**src/rtl/mux_sel_arbiter_if.sv**
```systemverilog
// Bundle of request/grant and mux-select signals shared between the requesters
// and the round-robin select arbiter.
interface mux_sel_arbiter_if;
  logic [3:0] req;
  logic       done;
  logic       s1;
  logic       s0;
  logic [3:0] gnt;
  logic       busy;
  logic       timeout;

  modport master (
    output req, done,
    input  s1, s0, gnt, busy, timeout
  );

  modport slave (
    input  req, done,
    output s1, s0, gnt, busy, timeout
  );
endinterface

```
**src/rtl/mux_sel_arbiter.sv**
```systemverilog
// Round-robin arbiter owning the 4:1 mux select lines; each grant is bounded
// by MAX_HOLD consecutive cycles so no requester can starve the others.
module mux_sel_arbiter #(
  parameter int unsigned MAX_HOLD = 4
) (
  input  logic               clk,
  input  logic               rst_n,
  mux_sel_arbiter_if.slave   bus
);

  localparam int unsigned CW = $clog2(MAX_HOLD + 1);
  localparam logic [CW-1:0] HOLD_LIMIT = CW'(MAX_HOLD);

  typedef enum logic {
    S_IDLE  = 1'b0,
    S_GRANT = 1'b1
  } state_t;

  state_t        state, state_n;
  logic [1:0]    idx, idx_n;
  logic [1:0]    ptr, ptr_n;
  logic [CW-1:0] cnt, cnt_n;
  logic [3:0]    gnt, gnt_n;
  logic          busy, busy_n;
  logic          timeout, timeout_n;

  logic          win_found;
  logic [1:0]    win;
  logic          at_limit;
  logic          rel;

  // First asserted request scanning upward from ptr, wrapping modulo 4.
  // NOTE: every always_comb output gets a default first so no path can infer a latch.
  always_comb begin
    win_found = 1'b0;
    win       = ptr;
    for (int i = 0; i < 4; i++) begin
      logic [1:0] cand;
      cand = ptr + 2'(i);
      if (!win_found && bus.req[cand]) begin
        win_found = 1'b1;
        win       = cand;
      end
    end
  end

  assign at_limit = (cnt == HOLD_LIMIT);
  assign rel      = bus.done || !bus.req[idx] || at_limit;

  always_comb begin
    state_n   = state;
    idx_n     = idx;
    ptr_n     = ptr;
    cnt_n     = cnt;
    gnt_n     = gnt;
    busy_n    = busy;
    timeout_n = 1'b0;

    unique case (state)
      S_IDLE: begin
        if (win_found) begin
          state_n = S_GRANT;
          idx_n   = win;
          gnt_n   = 4'b0001 << win;
          busy_n  = 1'b1;
          cnt_n   = CW'(1);
          ptr_n   = win + 2'd1;
        end
      end
      S_GRANT: begin
        // Only a forced release pulses timeout; done or a dropped request wins.
        timeout_n = at_limit && !bus.done && bus.req[idx];
        if (!rel) begin
          cnt_n = cnt + CW'(1);
        end else if (win_found) begin
          idx_n = win;
          gnt_n = 4'b0001 << win;
          busy_n = 1'b1;
          cnt_n = CW'(1);
          ptr_n = win + 2'd1;
        end else begin
          // idx is kept so the mux keeps forwarding the last grantee.
          state_n = S_IDLE;
          gnt_n   = 4'b0000;
          busy_n  = 1'b0;
          cnt_n   = '0;
        end
      end
      default: state_n = S_IDLE;
    endcase
  end

  // NOTE: sequential state uses non-blocking assignments so all registers update together.
  always_ff @(posedge clk or negedge rst_n) begin
    if (!rst_n) begin
      state   <= S_IDLE;
      idx     <= 2'd0;
      ptr     <= 2'd0;
      cnt     <= '0;
      gnt     <= 4'b0000;
      busy    <= 1'b0;
      timeout <= 1'b0;
    end else begin
      state   <= state_n;
      idx     <= idx_n;
      ptr     <= ptr_n;
      cnt     <= cnt_n;
      gnt     <= gnt_n;
      busy    <= busy_n;
      timeout <= timeout_n;
    end
  end

  assign bus.s1      = idx[1];
  assign bus.s0      = idx[0];
  assign bus.gnt     = gnt;
  assign bus.busy    = busy;
  assign bus.timeout = timeout;

endmodule
```
**src/flat_wrapper.sv**
```systemverilog
// flat-port wrapper written by rule: the top's interface ports become plain ports
module mux_sel_arbiter_flat 
#(
  parameter int unsigned MAX_HOLD = 4
)
  (clk, rst_n, bus_req, bus_done, bus_s1, bus_s0, bus_gnt, bus_busy, bus_timeout);
  mux_sel_arbiter_if bus_i ();
  input  logic clk;
  input  logic rst_n;
  input wire logic [$bits(bus_i.req)-1:0] bus_req;
  input wire logic [$bits(bus_i.done)-1:0] bus_done;
  output wire logic [$bits(bus_i.s1)-1:0] bus_s1;
  output wire logic [$bits(bus_i.s0)-1:0] bus_s0;
  output wire logic [$bits(bus_i.gnt)-1:0] bus_gnt;
  output wire logic [$bits(bus_i.busy)-1:0] bus_busy;
  output wire logic [$bits(bus_i.timeout)-1:0] bus_timeout;
  assign bus_i.req = bus_req;
  assign bus_i.done = bus_done;
  assign bus_s1 = bus_i.s1;
  assign bus_s0 = bus_i.s0;
  assign bus_gnt = bus_i.gnt;
  assign bus_busy = bus_i.busy;
  assign bus_timeout = bus_i.timeout;
  mux_sel_arbiter #(.MAX_HOLD(MAX_HOLD)) u_core (.clk(clk), .rst_n(rst_n), .bus(bus_i));
endmodule
```
**config.mk**
```make
export PLATFORM = ihp-sg13g2
export DESIGN_NAME = mux_sel_arbiter_flat
export DESIGN_NICKNAME = d
export VERILOG_FILES = /design/src/rtl/mux_sel_arbiter_if.sv /design/src/rtl/mux_sel_arbiter.sv /design/src/flat_wrapper.sv
export SDC_FILE = /design/constraint.sdc
export NUM_CORES = 1
export LEC_CHECK = 0
export BUFFER_PORTS_ARGS = -buffer_cell sg13g2_buf_4
export CAP_MARGIN = 20
export CORE_AREA = 30 30 93 96
export CTS_CLUSTER_DIAMETER = 100
export CTS_CLUSTER_SIZE = 4
export DETAILED_ROUTE_END_ITERATION = 12
export DIE_AREA = 0 0 123 126
export GPL_TIMING_DRIVEN = 1
export PLACE_DENSITY = 0.52
export SLEW_MARGIN = 30
export SYNTH_ARGS = -nofsm -noshare
export SYNTH_HDL_FRONTEND = slang
export SYNTH_SLANG_ARGS = --single-unit
```
**constraint.sdc**
```tcl
create_clock -name clk -period 3.2 [get_ports clk]
set_input_delay 0.32 -clock clk [delete_from_list [all_inputs] [get_ports clk]]
set_output_delay 0.32 -clock clk [all_outputs]
set_load 0.005 [all_outputs]
```
==> metrics.md, run 1 <==
| Metric | Value |
|---|---|
| Number of buffers created by CTS | 3 |
| FF/Latch Area | 686 um^2 |
| Maximum root-to-sink buffer count | 2 |
| Worst setup path startpoint | u_core.idx[0]$_DFFE_PN0P_ |
| Clock period minus worst slack | 1450 ps |
| TritonCTS clock tree | built |
| Unrepaired setup endpoints after global routing | false |
| Share of synthesized area occupied by flip-flops and latches | 0.517 |
| Antenna diode count | 0 |
| Die width | 123 um |
| Largest fanout on the critical path | 8 |
| Minimum setup slack after placement | 1600 ps |
| Syn Nets | 84 |
| Pin count of the biggest net entering global routing | 9 |
| Worst-margin pin slew | 351 ps |
| Total power consumption of the routed design | 0.578 mW |
| Run status | finished, final reports clean |
| Fin Hold WS | 302 ps |
| Final period utilization | 0.453 |
| Number of max-fanout violations in the final report | 0 |
| Synth area leaders | dfrbpq_1, o21ai_1, a21o_1, nand2b_1, nor2b_1 |
| Static Leak | 160 nW |
| Number of antenna violations at the first check in global routing | 0 |
| Area growth syn-to-layout | 16.3% |
| Average routed wire per standard cell | 25.3 um |
| Final count of hold timing violations | 0 |
| Number of warnings printed during yosys synthesis | 1 |
| Worst setup path class | flip-flop to flip-flop |
| Die area | 15500 um^2 |
| Detailed Route Iter0 Violations | 34 |
| Max Clk Rate | 689 MHz |
| Clock slew seen by the registers of the worst setup and hold paths | 80 ps |
| Setup slack of the most critical reg-to-reg path | 1750 ps |
| Setup tns final | 0 ps |
| Start of the worst register-to-register path | u_core.idx[0]$_DFFE_PN0P_ |
| First-pass GRT wire length | 3750 um |
| Worst path setup slack after routing | 1750 ps |
| Critical path data arrival time | 1530 ps |
| Routed Wire Length | 2380 um |
| Series of cell instances along the critical path | mux4_1 -> nand3b_1 -> o21ai_1 -> buf_1 -> nor2b_1 -> a21o_1 |
| DR DRC count | 0 |
| Placed Cells | 91 |
| CTS H-tree lvls | 1 |
| Final Net Count | 103 |
| Vias | 557 |
| Sum of overflow across all layers after global routing | 0 |
| Setup repair bufs after CTS | 0 |
| Worst Path Required | 3270 ps |
| Netlist area before placement | 1330 um^2 |
| Root Buffer Master | buf_2 |
| CP max stage cell | o21ai_1 |
| Average cell area after synthesis | 17.2 um^2 |
| Final Max Slew Viols | 0 |
| Share of post-route cells with drive strength above 1 | 0.202 |
| # port buffers | 14 |
| Synth Register Bits | 14 |
| Total Routing Usage GR | 0.0221 |
| Via-to-Cell Ratio | 5.93 |
| Critical hold path startpoint | u_core.bus.gnt[0]$_DFFE_PN0P_ |
| Highest ir drop seen on vdd | 2710 uV |
| Type of the most critical hold path | flip-flop to flip-flop |
| I/O Pins | 15 |
| Area of combinational cells with multiple inputs | 595 um^2 |
| Tap cell count | 0 |
| Total placed instance area | 1520 um^2 |
| Post-detail-place hpwl | 1860 um |
| Final weighted congestion in routability-driven placement | 0.490 |
| Number of max-cap violations | 0 |
| Element type at the critical path end | flip-flop |
| Final non-filler cell total | 94 |
| Core utilization of the finished layout | 0.385 |
| Gate Count Post-Synth | 77 |
| Normalized max-slew margin | 0.860 |
| Commonest cells after routing, fill and taps aside | buf_4, dfrbpq_1, o21ai_1 |
| P per Cell Area | 375 nW/um^2 |
| Number of global-route vias before repair | 592 |
| Pre-Repair DR Iteration Count | 4 |
| Largest area contributor in the synthesized netlist | dfrbpq_1 |
| CP Launch Type | flip-flop |
| Yosys cell types | 23 |
| Area fraction of the dominant cell type after synthesis | 0.517 |
| Die height | 126 um |
| Initial core utilization | 0.331 |
| Total core area | 4010 um^2 |
| Antenna viol nets, final | 0 |
| Delay contributed by the slowest stage of the critical path | 260 ps |
| Post-CTS Hold Buffers | 0 |
| Worst setup skew after layout | 5.76 ps |
| Clock insertion delay at the later pin of the skew report | 170 ps |
| Clock Sink Count | 14 |
| Placement row count | 17 |
| Final setup violating endpoints | 0 |
| Design area | 1540 um^2 |
| Resized Gates After CTS | 0 |
| Total of fill cells in the finished design | 263 |
synthesized netlist by cell type (all sizes together):
| cell type | instances |
|---|---|
| dfrbpq | 14 |
| and2 | 2 |
| a21o | 6 |
| nor2 | 6 |
| mux4 | 1 |
| inv | 3 |
| or4 | 1 |
| nand3b | 1 |
| a21oi | 2 |
| o21ai | 11 |
| nand2 | 6 |
| a221oi | 1 |
| or2 | 2 |
| nor3 | 1 |
| nor2b | 5 |
| or3 | 1 |
| mux2 | 1 |
| a22oi | 1 |
| nand2b | 8 |
| nand3 | 1 |
| xor2 | 1 |
| buf | 2 |
worst paths after layout:
kind / endpoint / depth (start not counted)
max: u_core.bus.gnt[1]$_DFFE_PN0P_ / 6
min: u_core.bus.gnt[0]$_DFFE_PN0P_ / 2
max reg2reg: u_core.bus.gnt[1]$_DFFE_PN0P_ / 6
min reg2reg: u_core.bus.gnt[0]$_DFFE_PN0P_ / 2
max in group asynchronous: u_core.cnt[2]$_DFFE_PN0P_ / 2
min in group asynchronous: u_core.bus.gnt[1]$_DFFE_PN0P_ / 1
critical path, delay by kind of cell, from the launching register on:
kind | cells | cell delay, ps
AO/OA/AOI/OAI | 2 | 380
flip-flops | 1 | 230
AND/OR/NAND/NOR | 2 | 330
buffers and inverters | 1 | 210
multiplexers | 1 | 210
where the power goes:
group          switching [mW]  internal (mW)
Combinational          0.0716          0.104
Clock                  0.0341         0.0189
Sequential             0.0339          0.315
sequential cells by signal, summed over array words and instances (netlist names):
register and count:
u_core.bus.busy 1, u_core.idx 2, u_core.bus.gnt 4, u_core.bus.timeout 1, u_core.state 1, u_core.ptr 2, u_core.cnt 3
logic make-up (layout without fill, tap and decap cells):
kind of cell,after synthesis,in the layout,share of synthesized area
AND/OR/NAND/NOR,34,34,0.230
AO/OA/AOI/OAI,21,21,0.166
flip-flops,14,14,0.517
buffers and inverters,5,22,0.0342
multiplexers,2,2,0.0424
XOR/XNOR,1,1,0.0109
final cells by class:
cell class                 count  area share
timing repair buffer          16       0.141
clock buffer                   3      0.0176
multi-input combinational     58       0.386
inverter                       3      0.0106
sequential                    14       0.445
layer usage:
metal   wire, um  part of all wire  GRT usage
Metal2      1370              0.58     0.0565
Metal3       990              0.42     0.0347
Metal4        19            0.0080          0
Metal5         0                 0          0
Power figures use the tool's default switching activity.
==> run 2, diff against run 1 <==
PLACE_DENSITY = 0.54   (was 0.52)
clock period = 1.31 ns   (was 3.2 ns; I/O delays follow)
==> run 2 against run 1 <==
  * Clock power rose by 140%
  * Clock skew fell by 3.9 ps
  * Register-to-register slack got worse by 1600 ps
  * Utilization rose by 0.95 points
  * Critical path depth rose by 1
  * Largest cell class unchanged
  * Die area did not move
==> metrics.md, run 2 (synthesis results as in run 1) <==
| Metric | Value |
|---|---|
| Setup tns final | 0 ps (unchanged) |
| Total of fill cells in the finished design | 261 (-0.76%) |
| Static Leak | 160 nW (-0.34%) |
| First-pass GRT wire length | 3920 um (+4.6%) |
| Die height | 126 um (unchanged) |
| P per Cell Area | 908 nW/um^2 (+140%) |
| Relative contribution of the clock network to total power | 0.090 (-0.002) |
| Die width | 123 um (unchanged) |
| I/O Pins | 15 (unchanged) |
| Sequential group share of total power | 0.597 (-0.007) |
| Final Max Slew Viols | 0 (unchanged) |
| Critical path data arrival time | 1190 ps (-340 ps) |
| Top flop regs | u_core.bus.gnt: 4 flops, u_core.cnt: 3 flops |
| Final weighted congestion in routability-driven placement | 0.482 (-1.7%) |
| Worst Path Required | 1360 ps (-1910 ps) |
| Net Sw Power | 0.347 mW (+150%) |
| Worst path setup slack after routing | 167 ps (-1580 ps) |
| Final Net Count | 108 (+4.9%) |
| # port buffers | 14 (unchanged) |
| Average routed wire per standard cell | 24.5 um (-3.4%) |
| TritonCTS clock tree | built |
| Fraction of power spent switching nets | 0.242 (+0.000777) |
| Number of antenna violations at the first check in global routing | 0 (unchanged) |
| Resized Gates After CTS | 0 (unchanged) |
| Post-CTS Hold Buffers | 0 (unchanged) |
| Area growth syn-to-layout | 19.2% |
| Number of buffers created by CTS | 3 (unchanged) |
| Placement row count | 17 (unchanged) |
| Post-detail-place hpwl | 1910 um (+3.0%) |
| Clock insertion delay at the later pin of the skew report | 170 ps (about the same) |
| Largest fanout on the critical path | 8 (unchanged) |
| Worst setup skew after layout | 1.85 ps (-3.90 ps) |
| Tap cell count | 0 (unchanged) |
| Detailed Route Iter0 Violations | 25 (-26%) |
| Type of the most critical hold path | input pin to asynchronous set/reset pin |
| Antenna viol nets, final | 0 (unchanged) |
| Pre-Repair DR Iteration Count | 4 (unchanged) |
| Element type at the critical path end | flip-flop |
| Unrepaired setup endpoints after global routing | false |
| Part of the total power dissipated in combinational logic | 0.313 (+0.009) |
| FF/Latch Area | 686 um^2 (unchanged) |
| Highest ir drop seen on vdd | 7540 uV (+180%) |
| Worst setup path class | flip-flop to flip-flop |
| Number of max-fanout violations in the final report | 0 (unchanged) |
| Number of global-route vias before repair | 610 (+3.0%) |
| Clock Sink Count | 14 (unchanged) |
| Max FFs per register | 4 (unchanged) |
| Setup repair bufs after CTS | 0 (unchanged) |
| Metal3 Wirelength | 968 um (-2.2%) |
| Design internal power | 1.09 mW (+150%) |
| Total core area | 4010 um^2 (unchanged) |
| Number of max-cap violations | 0 (unchanged) |
| Commonest cells after routing, fill and taps aside | buf_4, dfrbpq_1, o21ai_1 |
| CTS H-tree lvls | 1 (unchanged) |
| Final setup violating endpoints | 0 (unchanged) |
| Via-to-Cell Ratio | 5.82 (-1.8%) |
| Total Routing Usage GR | 0.0231 (+0.00103) |
| Final count of hold timing violations | 0 (unchanged) |
| Vias | 576 (+3.4%) |
| DR DRC count | 0 (unchanged) |
| Minimum setup slack after placement | 175 ps (-1420 ps) |
| Run status | finished, final reports clean |
| Worst-margin pin slew | 301 ps (-50.3 ps) |
| Routed Wire Length | 2420 um (+1.8%) |
| Maximum root-to-sink buffer count | 2 (unchanged) |
| Clock slew seen by the registers of the worst setup and hold paths | 80 ps (about the same) |
| Pin count of the biggest net entering global routing | 9 (unchanged) |
| Share of post-route cells with drive strength above 1 | 0.202 (about the same) |
| Core utilization of the finished layout | 0.394 (+0.00950) |
| Final period utilization | 0.872 (+0.419) |
| Most flop-heavy register | u_core.bus.gnt |
| Clock period minus worst slack | 1140 ps (-308 ps) |
| Wire length the detailed router placed on Metal2 | 1420 um (+3.9%) |
| CP Launch Type | flip-flop |
| Normalized max-slew margin | 0.880 (+0.0201) |
| Metal4 routed WL | 30 um (+58%) |
| Max Clk Rate | 875 MHz (+27%) |
| Sum of overflow across all layers after global routing | 0 (unchanged) |
| Fin Hold WS | 167 ps (-135 ps) |
| Area of combinational cells with multiple inputs | 595 um^2 (unchanged) |
| Die area | 15500 um^2 (unchanged) |
| Initial core utilization | 0.331 (unchanged) |
| Antenna diode count | 0 (unchanged) |
| Root Buffer Master | buf_2 |
-- run 2: metrics by stage --
stage | cell area (um^2) | power (mW) | std cells
2_1_floorplan | 1330 | 1.12 | 77
3_3_place_gp | 1550 | 1.32 | 96
3_5_place_dp | 1550 | 1.33 | 96
4_1_cts | 1580 | 1.46 | 99
5_1_grt | 1580 | 1.52 | 99
6_report | 1580 | 1.43 | 99
-- run 2: layout make-up --
class	count	share of cell area
Timing Repair Buffer	21	0.162
Clock buffer	3	0.0172
Sequential cell	14	0.434
Inverter	3	0.0103
Multi-Input combinational cell	58	0.377
-- run 2: power by group through the flow --
stage          Clock [mW]  Combinational, mW  Sequential, mW
2_1_floorplan           0              0.275           0.846
3_3_place_gp            0              0.459           0.865
3_5_place_dp            0              0.461           0.871
4_1_cts             0.136              0.463           0.859
5_1_grt             0.150              0.502           0.867
6_report            0.129              0.449           0.857
-- run 2: final timing paths --
| kind | startpoint | endpoint | slack [ps] | cells past startpoint |
|---|---|---|---|---|
| setup / recovery | u_core.idx[0]$_DFFE_PN0P_ | u_core.ptr[1]$_DFFE_PN0P_ | 170 | 7 |
| hold / removal | rst_n | u_core.bus.gnt[1]$_DFFE_PN0P_ | 170 | 1 |
| setup reg to reg | u_core.idx[0]$_DFFE_PN0P_ | u_core.ptr[1]$_DFFE_PN0P_ | 170 | 7 |
| hold reg to reg | u_core.bus.gnt[0]$_DFFE_PN0P_ | u_core.bus.gnt[0]$_DFFE_PN0P_ | 310 | 2 |
| max in group asynchronous | rst_n | u_core.bus.timeout$_DFF_PN0_ | 870 | 2 |
| min in group clk | bus_req[3] | u_core.state$_DFF_PN0_ | 220 | 2 |
-- run 2: critical path, stage by stage, from the launching register on --
cell and delay, ps:
dfrbpq_1 220, mux4_1 210, nand3b_1 150, o21ai_1 120
buf_2 140, buf_1 100, nand2_1 50, o21ai_1 40
-- run 2: routing by layer --
layer | vias to the layer above | share of wire | global-route usage
Metal3 | 6 | 0.40 | 0.0340
Metal5 | - | 0 | 0
Metal1 | 320 | - | -
Metal4 | 0 | 0.012 | 0
Metal2 | 250 | 0.59 | 0.0621
==> run 3, diff against run 2 <==
CELL_PAD_IN_SITES_DETAIL_PLACEMENT = 0   (was unset)
CELL_PAD_IN_SITES_GLOBAL_PLACEMENT = 1   (was unset)
CTS_CLUSTER_DIAMETER = 120   (was 100)
PLACE_DENSITY = 0.65   (was 0.54)
SKIP_LAST_GASP = 1   (was unset)
==> run 3 against run 2 <==
  * Highest routed layer is now Metal3
  * Via count fell by 3.1%
  * Clock-buffer cell count did not move
  * Largest power group unchanged
  * Cell count did not move
  * Maximum frequency fell by 1.5%
  * Largest cell class unchanged
  * Combinational power barely moved
  * Worst setup slack got worse by 17 ps
  * Worst hold slack got worse by 9.3 ps
  * Wire length fell by 0.25%
  * Critical path depth fell by 1
==> metrics.md, run 3 (synthesis results as in run 1) <==
| Metric | Value |
|---|---|
| Run status | finished, final reports clean |
| Total placed instance area | 1550 um^2 (-0.12%) |
| Final Max Slew Viols | 0 (unchanged) |
| Tap cell count | 0 (unchanged) |
| Unrepaired setup endpoints after global routing | false |
| Number of max-cap violations | 0 (unchanged) |
| Final Net Count | 108 (unchanged) |
| Relative contribution of the clock network to total power | 0.089 (about the same) |
| Sequential group share of total power | 0.595 (-0.002) |
| Antenna diode count | 0 (unchanged) |
| Element type at the critical path end | flip-flop |
| Total Routing Usage GR | 0.0235 (+0.000322) |
| Top flop regs | u_core.bus.gnt: 4 flops, u_core.cnt: 3 flops |
| TritonCTS clock tree | built |
| Resized Gates After CTS | 0 (unchanged) |
| Part of the total power dissipated in combinational logic | 0.315 (+0.002) |
| Antenna viol nets, final | 0 (unchanged) |
| Post-CTS Hold Buffers | 0 (unchanged) |
| Delay contributed by the slowest stage of the critical path | 220 ps (about the same) |
| Worst-margin pin slew | 313 ps (+11.9 ps) |
| Largest fanout on the critical path | 8 (unchanged) |
| Critical path data arrival time | 1230 ps (+40 ps) |
| Total power consumption of the routed design | 1.43 mW (about the same) |
| Area growth syn-to-layout | 19.0% |
| Net Sw Power | 0.348 mW (+0.13%) |
| Highest ir drop seen on vdd | 4950 uV (-34%) |
| Series of cell instances along the critical path | mux4_1 -> nand3b_1 -> o21ai_1 -> buf_1 -> nor2b_1 -> a21o_1 |
| Vias | 558 (-3.1%) |
| Die height | 126 um (unchanged) |
| Fraction of power spent switching nets | 0.243 (+0.000510) |
| Clock Sink Count | 14 (unchanged) |
| CP Launch Type | flip-flop |
| Static Leak | 157 nW (-2.0%) |
| Max Clk Rate | 862 MHz (-1.5%) |
| Normalized max-slew margin | 0.875 (-0.00474) |
| Depth of the most critical reg-to-reg path | 6 (-1) |
| Die area | 15500 um^2 (unchanged) |
| Setup slack of the most critical reg-to-reg path | 150 ps (-20 ps) |
| Number of antenna violations at the first check in global routing | 0 (unchanged) |
| Worst setup path class | flip-flop to flip-flop |
| Total core area | 4010 um^2 (unchanged) |
| Clock insertion delay at the later pin of the skew report | 170 ps (about the same) |
| Pin count of the biggest net entering global routing | 9 (unchanged) |
| Type of the most critical hold path | input pin to asynchronous set/reset pin |
| Clock slew seen by the registers of the worst setup and hold paths | 70 ps (about the same) |
| Setup tns final | 0 ps (unchanged) |
| I/O Pins | 15 (unchanged) |
| Post-detail-place hpwl | 1980 um (+3.5%) |
| Worst reg2reg endpoint | u_core.bus.gnt[1]$_DFFE_PN0P_ |
| Max FFs per register | 4 (unchanged) |
| Root Buffer Master | buf_2 |
| Detailed Route Iter0 Violations | 64 (+160%) |
| Design area | 1580 um^2 (-0.11%) |
| Final period utilization | 0.885 (+0.0128) |
| Average routed wire per standard cell | 24.4 um (-0.25%) |
| CTS H-tree lvls | 1 (unchanged) |
| Maximum root-to-sink buffer count | 2 (unchanged) |
| Final count of hold timing violations | 0 (unchanged) |
| Final setup violating endpoints | 0 (unchanged) |
| Clock period minus worst slack | 1160 ps (+16.8 ps) |
| P per Cell Area | 908 nW/um^2 (about the same) |
| Final weighted congestion in routability-driven placement | 0.477 (-1.1%) |
| Setup repair bufs after CTS | 0 (unchanged) |
| Start of the worst register-to-register path | u_core.idx[0]$_DFFE_PN0P_ |
| Routed Wire Length | 2420 um (-0.25%) |
| Most flop-heavy register | u_core.bus.gnt |
| Worst Path Required | 1380 ps (+20 ps) |
| Via-to-Cell Ratio | 5.64 (-3.1%) |
| DR DRC count | 0 (unchanged) |
| # port buffers | 14 (unchanged) |
| Worst setup skew after layout | 2.09 ps (+0.242 ps) |
| CP max stage cell | dfrbpq_1 |
| Share of post-route cells with drive strength above 1 | 0.192 (-0.0101) |
| Commonest cells after routing, fill and taps aside | buf_4, dfrbpq_1, o21ai_1 |
| Number of buffers created by CTS | 3 (unchanged) |
| Sum of overflow across all layers after global routing | 0 (unchanged) |
| Design internal power | 1.09 mW (-0.15%) |
| Number of global-route vias before repair | 634 (+3.9%) |
| Initial core utilization | 0.331 (unchanged) |
| Pre-Repair DR Iteration Count | 3 (-1) |
| Placement row count | 17 (unchanged) |
| Die width | 123 um (unchanged) |
| First-pass GRT wire length | 4000 um (+1.8%) |
| Number of max-fanout violations in the final report | 0 (unchanged) |
run 3: critical path, delay by kind of cell, from the launching register on:
kind	cells	cell delay, ps
buffers and inverters	1	170
DFF	1	220
and+or+nand+nor	2	210
AOI/OAI and AO/OA	2	250
muxes	1	200
run 3: layout make-up:
type	instances	area, um^2
fill	270	2430
sequential	14	686
multi-input combinational	58	595
timing repair buffer	21	254
inverter	3	16.3
clock buffer	3	27.2
run 3: power groups by stage:
stage               combinational, mW  clock, mW  sequential, mW
global route                    0.503      0.147           0.871
global placement                0.457          0           0.866
floorplan                       0.275          0           0.846
finish                          0.452      0.128           0.853
detailed placement              0.464          0           0.870
CTS                             0.464      0.135           0.858
run 3: through the flow:
step           instances  utilization  hold slack (ps)  setup WS (ps)
3_5_place_dp          96        0.387              282            160
6_report              99        0.394              158            150
4_1_cts               99        0.394              151            135
3_3_place_gp          96        0.387              277            198
5_1_grt               99        0.394              143           38.3
2_1_floorplan         77            -              228            227
run 3: worst max-delay path by stage:
stage / from / end / slack (ps) / cells past startpoint
detailed placement: u_core.idx[0]$_DFFE_PN0P_ / u_core.bus.gnt[1]$_DFFE_PN0P_ / 160 / 6
finish: u_core.idx[0]$_DFFE_PN0P_ / u_core.bus.gnt[1]$_DFFE_PN0P_ / 150 / 6
floorplan: u_core.idx[0]$_DFFE_PN0P_ / u_core.bus.gnt[3]$_DFFE_PN0P_ / 230 / 7
global route: u_core.idx[0]$_DFFE_PN0P_ / u_core.bus.gnt[1]$_DFFE_PN0P_ / 40 / 6
global placement: u_core.idx[0]$_DFFE_PN0P_ / u_core.bus.gnt[1]$_DFFE_PN0P_ / 200 / 6
CTS: u_core.idx[0]$_DFFE_PN0P_ / u_core.bus.gnt[1]$_DFFE_PN0P_ / 140 / 6
run 3: layer usage:
metal   GRT usage  routed length, um  share of wire
Metal5          0                  0              0
Metal4          0                  0              0
Metal3     0.0351                946           0.39
Metal2     0.0621               1470           0.61
